--- config.mk ---
export PLATFORM = asap7
export DESIGN_NAME = intr_ctrl
export DESIGN_NICKNAME = d
export VERILOG_FILES = /design/src/rtl/intr_ctrl.sv
export SDC_FILE = /design/constraint.sdc
export NUM_CORES = 1
export LEC_CHECK = 0
export BUFFER_PORTS_ARGS = -buffer_cell BUFx2_ASAP7_75t_R
export CAP_MARGIN = 10
export CORE_MARGIN = 1.5
export CORE_UTILIZATION = 51
export CORNER = BC
export DETAILED_ROUTE_END_ITERATION = 6
export GPL_ROUTABILITY_DRIVEN = 0
export PLACE_DENSITY = 0.86
export SYNTH_ARGS = -nofsm -noshare
export SYNTH_HDL_FRONTEND = slang
export SYNTH_SLANG_ARGS = --single-unit
--- constraint.sdc ---
# times in ps, capacitances in fF
create_clock -name clk -period 120 [get_ports clk]
set_clock_uncertainty 20 [all_clocks]
set_input_delay 12 -clock clk [delete_from_list [all_inputs] [get_ports clk]]
set_output_delay 12 -clock clk [all_outputs]
set_load 2 [all_outputs]
--- src/rtl/intr_ctrl.sv ---
// Interrupt controller: synchronizes N_SRC async sources, latches them into PEND
// (edge or level per source), and hands the highest-priority unmasked source to
// the CPU through a REQ/SERVICE handshake with no nesting.
module intr_ctrl #(
    parameter int unsigned N_SRC = 4,
    parameter int unsigned VEC_W = $clog2(N_SRC)
) (
    input  logic             clk,
    input  logic             reset,
    input  logic [N_SRC-1:0] irq_src,
    input  logic             cfg_we,
    input  logic [1:0]       cfg_addr,
    input  logic [N_SRC-1:0] cfg_wdata,
    output logic [N_SRC-1:0] cfg_rdata,
    output logic             interrupt,
    output logic [VEC_W-1:0] intr_vec,
    input  logic             intr_ack,
    input  logic             intr_done
);

    typedef enum logic [1:0] {StIdle, StReq, StService} state_e;

    localparam logic [1:0] AddrMask = 2'd0;
    localparam logic [1:0] AddrMode = 2'd1;
    localparam logic [1:0] AddrPend = 2'd2;

    logic [N_SRC-1:0] sync1_q, sync1_d;
    logic [N_SRC-1:0] sync2_q, sync2_d;
    logic [N_SRC-1:0] prev_q, prev_d;
    logic [N_SRC-1:0] mask_q, mask_d;
    logic [N_SRC-1:0] mode_q, mode_d;
    logic [N_SRC-1:0] pend_q, pend_d;
    state_e           state_q, state_d;
    logic             interrupt_q, interrupt_d;
    logic [VEC_W-1:0] vec_q, vec_d;

    logic [N_SRC-1:0] active;
    logic [VEC_W-1:0] win_idx;
    logic             ack_hit;
    logic [N_SRC-1:0] ack_clr;
    logic [N_SRC-1:0] w1c;
    logic [N_SRC-1:0] rise;
    logic [N_SRC-1:0] clr;

    // Synchronizer chain plus the previous-value flop used for edge detection.
    always_comb begin
        sync1_d = irq_src;
        sync2_d = sync1_q;
        prev_d  = sync2_q;
    end

    // Fixed priority over enabled pending sources; lowest index wins.
    always_comb begin
        active  = pend_q & mask_q;
        win_idx = '0;
        for (int i = N_SRC - 1; i >= 0; i--) begin
            if (active[i]) begin
                win_idx = VEC_W'(i);
            end
        end
    end

    // Configuration writes and PEND next-state; a new edge beats a same-cycle clear.
    always_comb begin
        mask_d  = mask_q;
        mode_d  = mode_q;
        ack_hit = (state_q == StReq) && intr_ack;
        ack_clr = ack_hit ? ({{(N_SRC - 1){1'b0}}, 1'b1} << vec_q) : '0;
        w1c     = (cfg_we && (cfg_addr == AddrPend)) ? cfg_wdata : '0;
        rise    = sync2_q & ~prev_q;
        clr     = w1c | ack_clr;
        if (cfg_we && (cfg_addr == AddrMask)) begin
            mask_d = cfg_wdata;
        end
        if (cfg_we && (cfg_addr == AddrMode)) begin
            mode_d = cfg_wdata;
        end
        // Level-mode bits simply mirror the synchronized line.
        pend_d = (mode_q & (rise | (pend_q & ~clr))) | (~mode_q & sync2_q);
    end

    // Request handshake: IDLE picks a winner, REQ waits for ack, SERVICE waits for done.
    always_comb begin
        state_d     = state_q;
        interrupt_d = interrupt_q;
        vec_d       = vec_q;
        unique case (state_q)
            StIdle: begin
                if (active != '0) begin
                    vec_d       = win_idx;
                    interrupt_d = 1'b1;
                    state_d     = StReq;
                end
            end
            StReq: begin
                if (intr_ack) begin
                    interrupt_d = 1'b0;
                    state_d     = StService;
                end
            end
            StService: begin
                if (intr_done) begin
                    state_d = StIdle;
                end
            end
            default: begin
                state_d     = StIdle;
                interrupt_d = 1'b0;
            end
        endcase
    end

    // Combinational register readback.
    always_comb begin
        cfg_rdata = '0;
        case (cfg_addr)
            AddrMask: cfg_rdata = mask_q;
            AddrMode: cfg_rdata = mode_q;
            AddrPend: cfg_rdata = pend_q;
            default:  cfg_rdata = '0;
        endcase
    end

    assign interrupt = interrupt_q;
    assign intr_vec  = vec_q;

    // State registers; reset defaults every source to edge mode, all masked.
    always_ff @(posedge clk or posedge reset) begin
        if (reset) begin
            sync1_q     <= '0;
            sync2_q     <= '0;
            prev_q      <= '0;
            mask_q      <= '0;
            mode_q      <= '1;
            pend_q      <= '0;
            state_q     <= StIdle;
            interrupt_q <= 1'b0;
            vec_q       <= '0;
        end else begin
            sync1_q     <= sync1_d;
            sync2_q     <= sync2_d;
            prev_q      <= prev_d;
            mask_q      <= mask_d;
            mode_q      <= mode_d;
            pend_q      <= pend_d;
            state_q     <= state_d;
            interrupt_q <= interrupt_d;
            vec_q       <= vec_d;
        end
    end

endmodule

# After elaboration in Yosys (flattened, before gate mapping)
# Cells that the tools add are included.
[classes]
eq_ne = 7
n_shift = 1
mux = 14
bitwise_logic = 12
reduce_logical = 10
[op_table]
columns = ["op", "count"]
rows = [
  ["$and 4x4->4", 5],
  ["$mux 2", 7],
  ["$not 4->4", 3],
  ["$or 4x4->4", 3],
  ["$pmux 4 s3", 1],
  ["$mux 4", 2],
  ["$ne 2x2->1 const B", 3],
  ["$pmux 2 s3", 1],
  ["$reduce_and 3->1", 2],
  ["$eq 2x1->1 const B", 2],
  ["$eq 2x2->1 const B", 2],
  ["$logic_and 1x1->1", 4],
  ["$logic_not 2->1", 2],
  ["$reduce_bool 4->1", 1],
  ["$shl 1x2->4 const A", 1],
  ["$pmux 1 s3", 1],
  ["$mux 1", 2],
  ["$reduce_and 2->1", 1],
  ["$not 1->1", 1],
]
[totals]
regBits = 29
in_bits = 15
out_inout_bits = 7
word_cells = 53

# Depth between registers and ports, before layout
# Gate-level depths: netlist of run 1.
[depth]
ltp_word = 9
depth_mapped = 5
mapped_depth_nobuf = 3

# Worst setup path before layout of run 1
# OpenSTA, ideal clock, no wires.
[synth_timing]
path_type = "register to register"
startpoint = "reg vec_q[0] (netlist: intr_vec[0])"
endpoint = "reg pend_q[2]"
setup_time_ps = 5.7
arrival_ps = 114.6
required_time_ps = 94.3
slack_ps = -20.3
stages_incl_launch_ff = 4
path_buffers = 0
period_less_slack_ps = 140.3
path_cell_list = "DFFASRHQNx1 > INVx2 > OR5x1 > AO32x1"
[synth_between]
elab_chain_cells = 8
[synth_rtl]
columns = ["item", "line", "rtl"]
rows = [
  ["start, declared", "35", "logic [VEC_W-1:0] vec_q, vec_d;"],
  ["start signal, assigned", "148", "vec_q <= vec_d;"],
  ["$shl 1x2->4", "68", "ack_clr = ack_hit ? ({{(N_SRC - 1){1'b0}}, 1'b1} << vec_q) : '0;"],
  ["$mux 4", "68", ""],
  ["$or 4x4->4", "71", "clr = w1c | ack_clr;"],
  ["$not 4->4", "79", "pend_d = (mode_q & (rise | (pend_q & ~clr))) | (~mode_q & sync2_q);"],
  ["$and 4x4->4", "79", ""],
  ["$or 4x4->4", "79", ""],
  ["$and 4x4->4", "79", ""],
  ["$or 4x4->4", "79", ""],
  ["named net pend_d[2]", "32", "logic [N_SRC-1:0] pend_q, pend_d;"],
  ["end signal, assigned", "145", "pend_q <= pend_d;"],
  ["end, declared", "32", ""],
]
# The timed path passes the listed nets, and every way through them passes these cells.
# A chain may end at the register's enable or synchronous reset.

# Worst setup path in the final report of run 1
[layout_timing]
startpoint = "reg pend_q[1]"
endpoint = "out cfg_rdata[1]"
[layout_between]
elab_chain_cells = 1
[layout_rtl]
columns = ["item", "line", "rtl"]
rows = [
  ["$pmux 4 s3", "116", "case (cfg_addr)"],
  ["end, declared", "14", "output logic [N_SRC-1:0] cfg_rdata,"],
]
# Every way passes these cells.

==> impl_metrics.toml, run 1 <==
[final_layout]
final_common_cell = "BUFx2"
syn_to_final_growth_pct = 55.7
layout.cells.non_filler = 312
drive_gt1_share_pct = 54.1
layout_common_cells = "64 x BUFx2, 37 x BUFx3, 29 x DFFASRHQNx1, 29 x TIEHIx1, 18 x INVx1"
nets = 280
diodes = 0

[min_path]
whs_endpoint = "mode_q[3]$_DFFE_PP1P_"
hold_path.class = "input port to flip-flop"
whs_path_depth = 4
hold_path.startpoint = "cfg_addr[0]"

[logic_synthesis]
netlist_area_um2 = 20.6
syn_avg_cell_area_um2 = 0.155
yosysSeqAreaShare_pct = 53.2
synth_cell_types = 26
yosys_warnings = 1
ys_ff_latch = 29
synth_cells = 133

[worst_setup_path]
regToRegSetupSlack_ps = -39
arrival_ps = 146
crit_path_end_kind = "output pin"
reg2reg_depth = 5
path_class = "flip-flop to output pin"
required_ps = 88
timing.rr.start = "pend_q[1]$_DFF_PP0_"
timing.rr.end = "interrupt$_DFFE_PP0P_"
startpoint_type = "flip-flop"
path_max_fanout = 2

[route]
ant_nets = 0
first_iter_violations = 17
wirelength_um = 533
drt-vias-per-instance = 5.87
first_pass_iters = 4
vias = 1830
wl_per_cell_um = 1.71
drc = 0

[placement]
dp.cells = 247
dp_hpwl_um = 332
port_buffers = 21

[die]
dieHeight_um = 9.36
core_area_um2 = 39.2
dieArea_um2 = 87.6
io_pins = 22
initial_core_util_pct = 52.6
num_rows = 23
die_w_um = 9.36

[clock_network]
cts_tree = "done"
clkSinkCount = 29
h-tree-depth = 2
clk_latency_ps = 37
root_buffer = "BUFx2"
cts_made_buffers = 5
clk_path_buf_depth = 2
path_clk_slew_ps = 21

[sta]
max_freq_ghz = 5.62
period_share_pct = 148
fin_hold_ws_ps = 3.26
rsz0062_at_grt = "yes"
min_period_ps = 178
finalHoldViolCount = 0
maxSlewViolCount = 0
setup_viol = 19
tightest_slew_ps = 43.0
slew-limit-headroom_pct = 86.6
fin_ws_ps = -57.9

[power]
irDropWorstVdd_v = 0.0134
p_sw_uw = 495
clkPwrFrac_pct = 20.2
swShare_pct = 32.8
internal_power_uw = 1020
power.density_nw_per_um2 = 47000
combPwrFrac_pct = 48.6
p_leak_uw = 0.0160
p_seq_share_pct = 31.2

[job]
maxCapViolCount = 0

[global_route]
grt_max_degree = 15
grt_usage_pct = 7.67
overflow = 0
grt_pass1_wl_um = 838
grt_pass1_vias = 1777

[status]
status = "finished with violations"
violations = "negative setup slack"
flip-flops by register name, summed over array words and instances, names as in the netlist:
name,flops
mode_q,4
state_q,2
mask_q,4
prev_d,4
pend_q,4
interrupt,1
intr_vec,2
prev_q,4
sync1_q,4
worst max-delay path, cell delays in order, from the launching register on:
cell         delay [ps]
DFFASRHQNx1          46
AND2x2               18
AO21x1               18
OAI22x1              11
BUFx3                16
Yosys cell counts:
library cell | number | area, µm²
BUFx4f | 2 | 0.233
INVx3 | 1 | 0.0729
INVx1 | 22 | 0.962
OR4x1 | 10 | 1.02
AO21x1 | 5 | 0.437
NOR2x1 | 5 | 0.437
OR5x1 | 2 | 0.233
AO32x1 | 5 | 0.583
BUFx6f | 3 | 0.437
DFFASRHQNx1 | 29 | 11.0
AND2x2 | 4 | 0.350
OR2x2 | 5 | 0.437
NAND2x1 | 3 | 0.262
BUFx3 | 1 | 0.0875
OA22x2 | 4 | 0.583
AOI21x1 | 4 | 0.467
INVx2 | 2 | 0.117
TIEHIx1 | 1 | 0.0437
OR3x1 | 3 | 0.262
OAI21x1 | 2 | 0.233
AND4x1 | 4 | 0.408
OA21x2 | 8 | 0.816
NAND2x2 | 2 | 0.292
AND3x4 | 1 | 0.204
INVx4 | 1 | 0.0875
OAI22x1 | 4 | 0.583
power groups by stage:
stage               logic [µW]  registers [µW]  clock network (µW)
floorplan                  350             494                   0
global placement           501             502                   0
detailed placement         509             506                   0
CTS                        673             476                 303
global route               758             475                 317
finish                     734             471                 305
stage by stage:
stage | setup slack [ps] | util, % | total power (µW) | area, µm² | setup TNS (ps)
after floorplan | -18.0 | - | 844 | 21.9 | -146
after global placement | -23.8 | 67.0 | 1000 | 26.3 | -282
after detailed placement | -25.5 | 67.0 | 1010 | 26.3 | -320
after CTS | -56.4 | 80.9 | 1450 | 31.7 | -554
after global routing | -63.4 | 81.9 | 1550 | 32.1 | -644
final | -57.9 | 81.9 | 1510 | 32.1 | -583
logic make-up (layout without fill, tap and decap cells):
kind of cell / count (synthesis) / count (layout) / share of synthesized area (%)
compound gates: 32 / 32 / 17.9
buf+inv: 32 / 137 / 9.68
flops: 29 / 29 / 53.2
other cells: 1 / 29 / 0.212
simple gates: 39 / 39 / 18.9
metal layers:
| layer | up-vias | track usage, % | wire [µm] |
|---|---|---|---|
| M1 | 688 | - | - |
| M2 | 1002 | 14.1 | 174 |
| M3 | 120 | 17.2 | 297 |
| M4 | 20 | 2.28 | 36 |
| M5 | 0 | 3.57 | 24 |
| M6 | 0 | 0 | 0 |
| M7 | - | 0 | 0 |
timing repair:
item / CTS / global route
endpoints found under the hold margin: 47 / 0
endpoints found under the setup margin: 18 / 18
setup buffers: 10 / 3
pin swaps: 3 / 7
resized for setup: 15 / 5
hold buffers: 44 / 0
worst max-delay path by stage:
stage	from	end
finish	pend_q[1]$_DFF_PP0_	cfg_rdata[1]
floorplan	state_q[1]$_DFFE_PP0P_	pend_q[2]$_DFF_PP0_
CTS	pend_q[0]$_DFF_PP0_	cfg_rdata[0]
global placement	pend_q[1]$_DFF_PP0_	interrupt$_DFFE_PP0P_
global route	pend_q[1]$_DFF_PP0_	cfg_rdata[1]
detailed placement	pend_q[1]$_DFF_PP0_	interrupt$_DFFE_PP0P_
cell type report:
| type | instances | area (µm²) |
|---|---|---|
| fillers | 162 | 7.10 |
| tie cells | 29 | 1.27 |
| inverters | 26 | 1.33 |
| clock buffers | 8 | 0.904 |
| flip-flops and latches | 29 | 11.0 |
| well taps | 46 | 1.34 |
| multi-input cells | 71 | 7.67 |
| repair buffers | 103 | 8.63 |
No activity file was read; power rests on OpenSTA's default activity.
==> run 2, diff against run 1 <==
Settings changed: SKIP_CTS_REPAIR_TIMING set to 1, SLEW_MARGIN set to 10.
==> impl_metrics.toml, run 2 (synthesis gave the netlist of run 1 again) <==
[sta]
rsz0062_at_grt = "yes"
maxSlewViolCount = 0
tightest_slew_ps = 42.6
slew-limit-headroom_pct = 86.7
setup_viol = 19
finalHoldViolCount = 0
period_share_pct = 154
max_freq_ghz = 5.42
fin_ws_ps = -64.6
min_period_ps = 185

[final_layout]
diodes = 0
nets = 274
design_area_um2 = 31.4
drive_gt1_share_pct = 53.1
final_common_cell = "BUFx2"
syn_to_final_growth_pct = 51.9
ff_latch_area_um2 = 11.0
n_fill_cell = 169
multiInputGateArea_um2 = 7.61
layout_common_cells = "60 x BUFx2, 39 x BUFx3, 29 x DFFASRHQNx1, 29 x TIEHIx1, 17 x INVx1"

[power]
swShare_pct = 32.5
internal_power_uw = 978
power_uw = 1450
combPwrFrac_pct = 45.8
p_seq_share_pct = 33.5
power.density_nw_per_um2 = 46200
irDropWorstVdd_v = 0.0136
clkPwrFrac_pct = 20.8
p_sw_uw = 470
p_leak_uw = 0.0154

[min_path]
whs_endpoint = "state_q[1]$_DFFE_PP0P_"
hold_path.class = "input port to flip-flop"
whs_path_depth = 5
hold_path.startpoint = "intr_ack"

[clock_network]
clk_latency_ps = 36
h-tree-depth = 2
root_buffer = "BUFx2"
cts_made_buffers = 5
clkSinkCount = 29
cts_tree = "done"
path_clk_slew_ps = 20
clk_path_buf_depth = 2

[worst_setup_path]
crit_path_end_kind = "output pin"
startpoint_type = "flip-flop"
regToRegSetupSlack_ps = -32
arrival_ps = 153
reg2reg_depth = 4
required_ps = 88
timing.rr.start = "pend_q[2]$_DFF_PP0_"
timing.rr.end = "interrupt$_DFFE_PP0P_"
path_class = "flip-flop to output pin"
path_max_fanout = 4

[global_route]
grt_max_degree = 15
overflow = 0
grt_usage_pct = 6.01
grt_pass1_wl_um = 666
grt_pass1_vias = 1498

[die]
dieHeight_um = 9.36
initial_core_util_pct = 52.6
die_w_um = 9.36
dieArea_um2 = 87.6
num_rows = 23
core_area_um2 = 39.2
io_pins = 22

[route]
drc = 0
vias = 1797
ant_nets = 0
wirelength_um = 500
first_iter_violations = 39
drt-vias-per-instance = 5.87
wl_per_cell_um = 1.63
first_pass_iters = 3

[job]
maxCapViolCount = 0

[status]
violations = "negative setup slack"
status = "finished with violations"

[placement]
postPlaceCellArea_um2 = 26.3
port_buffers = 21
dp_hpwl_um = 332
==> run 2: changes by cell type in the layout (fill, tap and decap cells not counted), sizes merged <==
cell  delta
BUF      -6
==> run 2: worst max-delay path, cell delays in order, from the launching register on <==
cell	delay [ps]
DFFASRHQNx1	52
AND2x2	21
AO21x1	17
OAI22x1	10
BUFx3	16
==> run 2: worst max-delay path by stage <==
| stage | startpoint | to | slack, ps | cells past startpoint |
|---|---|---|---|---|
| 5_1_grt | pend_q[0]$_DFF_PP0_ | cfg_rdata[0] | -71 | 4 |
| 3_5_place_dp | pend_q[1]$_DFF_PP0_ | interrupt$_DFFE_PP0P_ | -26 | 4 |
| 6_report | pend_q[0]$_DFF_PP0_ | cfg_rdata[0] | -65 | 4 |
| 3_3_place_gp | pend_q[1]$_DFF_PP0_ | interrupt$_DFFE_PP0P_ | -24 | 4 |
| 4_1_cts | pend_q[0]$_DFF_PP0_ | cfg_rdata[0] | -66 | 4 |
| 2_1_floorplan | state_q[1]$_DFFE_PP0P_ | pend_q[2]$_DFF_PP0_ | -18 | 4 |
==> run 2: final cells by class <==
type                            instances  area share (%)
Tap cell                               46            4.28
Clock buffer                            8            2.88
Timing Repair Buffer                   97            25.3
Sequential cell                        29            35.1
Multi-Input combinational cell         71            24.3
Tie cell                               29            4.04
Inverter                               26            4.18
==> run 2: through the flow <==
step | setup slack (ps) | setup TNS [ps] | utilization, % | instances | hold slack [ps]
after floorplan | -18.0 | -146 | - | 161 | -18.0
after global placement | -23.8 | -282 | 67.0 | 247 | -6.91
after detailed placement | -25.5 | -320 | 67.0 | 247 | -6.88
after CTS | -66.5 | -584 | 69.3 | 255 | -49.1
after global routing | -71.4 | -662 | 79.9 | 306 | 0.844
final | -64.6 | -597 | 79.9 | 306 | 1.15
==> run 2: routing by layer <==
| layer | global-route usage (%) | wire length, µm | vias up |
|---|---|---|---|
| M6 | 0 | 0 | 0 |
| M1 | - | - | 676 |
| M2 | 10.6 | 156 | 974 |
| M7 | 0 | 0 | - |
| M5 | 3.00 | 18 | 0 |
| M4 | 2.79 | 44 | 17 |
| M3 | 12.9 | 281 | 130 |
==> run 2: power groups by stage <==
stage | registers (µW) | logic (µW) | clock network [µW]
floorplan | 494 | 350 | 0
global placement | 502 | 501 | 0
detailed placement | 506 | 509 | 0
CTS | 496 | 512 | 303
global route | 489 | 687 | 314
finish | 485 | 663 | 301
==> run 3, diff against run 2 <==
Settings changed: ABC_AREA set to 1.
==> impl_metrics.toml, run 3 <==
[status]
status = "finished with violations"
violations = "negative setup slack"

[route]
wirelength_um = 467
wl_m3_um = 246
top_layer_used = "M5"
drt-vias-per-instance = 5.21
ant_nets = 0
vias = 1698
wl_per_cell_um = 1.43
first_iter_violations = 41
drc = 0
m4_wirelength_um = 35
first_pass_iters = 4
m2Wirelength_um = 169

[power]
p_leak_uw = 0.0159
power.density_nw_per_um2 = 40200
irDropWorstVdd_v = 0.0123

[worst_setup_path]
path_class = "flip-flop to output pin"
startpoint_type = "flip-flop"
required_ps = 88
arrival_ps = 151
critPathBufInv = 3
cp_top_family = "flip-flops"
path_cells = "BUFx3 -> INVx2 -> AND3x1 -> OR3x1 -> BUFx3"
crit_path_end_kind = "output pin"
crit_slowest_cell = "DFFASRHQNx1"
path_max_fanout = 2
cp_common_cell = "BUFx3"
slowest_delay_ps = 47

[clock_network]
clk_path_buf_depth = 2
h-tree-depth = 2
clk_latency_ps = 38
clkSinkCount = 29
path_clk_slew_ps = 25
cts_tree = "done"
cts_made_buffers = 5
root_buffer = "BUFx2"

[sta]
rsz0062_at_grt = "yes"
maxSlewViolCount = 0
period_share_pct = 152
fin_setup_tns_ps = -645
min_period_ps = 183
tightest_slew_ps = 37.8
slew-limit-headroom_pct = 88.2
setup_viol = 18
finalHoldViolCount = 0
max_freq_ghz = 5.47
fin_ws_ps = -62.8

[die]
io_pins = 22
initial_core_util_pct = 53.4
dieArea_um2 = 89.6
core_area_um2 = 39.9
die_w_um = 9.46
num_rows = 23
dieHeight_um = 9.46

[logic_synthesis]
synth_cell_types = 18
synthFlopType = "DFFASRHQNx1"
yosys.area.top_type = "DFFASRHQNx1"
netlist_top_cells_area = "DFFASRHQNx1 52%, OAI21x1 8.2%, NOR2x1 7.0%"
yosysSeqAreaShare_pct = 51.6
synth_cells = 144
synthTopCellsByCount = "31 x INVx1, 29 x DFFASRHQNx1, 17 x NOR2x1"
syn_avg_cell_area_um2 = 0.148
yosysTopAreaCellShare_pct = 51.6
post-synth-top-count-cell = "INVx1"
ys_ff_latch = 29
async_reset_ff_share_pct = 100
yosys_warnings = 1
netlist_area_um2 = 21.3

[final_layout]
n_fill_cell = 194
layout_common_cells = "63 x BUFx2, 44 x BUFx3, 29 x DFFASRHQNx1, 29 x TIEHIx1, 25 x INVx1"
nets = 294
ff_latch_area_um2 = 11.0
drive_gt1_share_pct = 47.9
syn_to_final_growth_pct = 52.2
final_common_cell = "BUFx2"
design_area_um2 = 32.4
diodes = 0
multiInputGateArea_um2 = 8.25
final_util_pct = 81.3
layout.cells.non_filler = 326

[global_route]
grt_pass1_wl_um = 597
grt_usage_pct = 5.26
grt_max_degree = 30
overflow = 0
grt_pass1_vias = 1390

[job]
maxCapViolCount = 0

[placement]
port_buffers = 21
dp_hpwl_um = 284
dp.cells = 258
pre_cts_ws_ps = -31.3
postPlaceCellArea_um2 = 26.9

[min_path]
hold_path.class = "input port to flip-flop"
run 3: cell families (layout without fill, tap and decap cells):
logic type      Yosys count  in the layout  share of synthesized area, %
simple gates             51             51                          24.1
buf+inv                  36            144                          10.3
flops                    29             29                          51.6
compound gates           27             27                          13.8
other cells               1             29                         0.205
run 3: final timing paths:
kind                                      start                 endpoint  slack [ps]  depth (start not counted)
setup / recovery            pend_q[1]$_DFF_PP0_             cfg_rdata[1]         -63                          5
hold / removal                      cfg_addr[0]    mode_q[3]$_DFFE_PP1P_           3                          3
setup reg to reg            pend_q[2]$_DFF_PP0_  intr_vec[0]$_DFFE_PP0P_         -37                          6
hold reg to reg            sync1_q[2]$_DFF_PP0_      prev_d[2]$_DFF_PP0_          12                          1
max in group asynchronous                 reset    mode_q[3]$_DFFE_PP1P_          43                          6
min in group asynchronous                 reset  intr_vec[1]$_DFFE_PP0P_           5                          6
run 3: final cells by class:
| cell class | instances | area share, % |
|---|---|---|
| clock buffer | 5 | 1.12 |
| clock inverter | 3 | 0.809 |
| inverter | 33 | 5.35 |
| multi-input combinational | 78 | 25.4 |
| sequential | 29 | 33.9 |
| tap | 46 | 4.13 |
| tie | 29 | 3.91 |
| timing repair buffer | 103 | 25.3 |
run 3: worst reg2reg max path: stages (launching register included):
cell and delay (ps):
DFFASRHQNx1 50, BUFx3 17, NOR2x1 9, OAI21x1 15
BUFx3 17, NAND3x1 7, NAND2x1 9
run 3: power breakdown:
| group | total, µW | switching (µW) | leakage (µW) | internal [µW] |
|---|---|---|---|---|
| registers | 437 | 46.2 | 0.00340 | 391 |
| clock network | 225 | 153 | 0.000413 | 72.4 |
| logic | 640 | 301 | 0.0121 | 339 |
run 3: per-layer routing:
| metal | global-route usage [%] | vias to the layer above |
|---|---|---|
| M7 | 0 | - |
| M6 | 0 | 0 |
| M5 | 2.14 | 0 |
| M4 | 2.34 | 16 |
| M3 | 10.2 | 77 |
| M2 | 11.1 | 919 |
| M1 | - | 686 |
run 3: per-stage QoR:
step / hold slack, ps / total power, µW
floorplan: -18.0 / 770
global placement: -6.97 / 937
detailed placement: -6.87 / 943
CTS: -50.2 / 1160
global route: 1.06 / 1340
finish: 3.25 / 1300
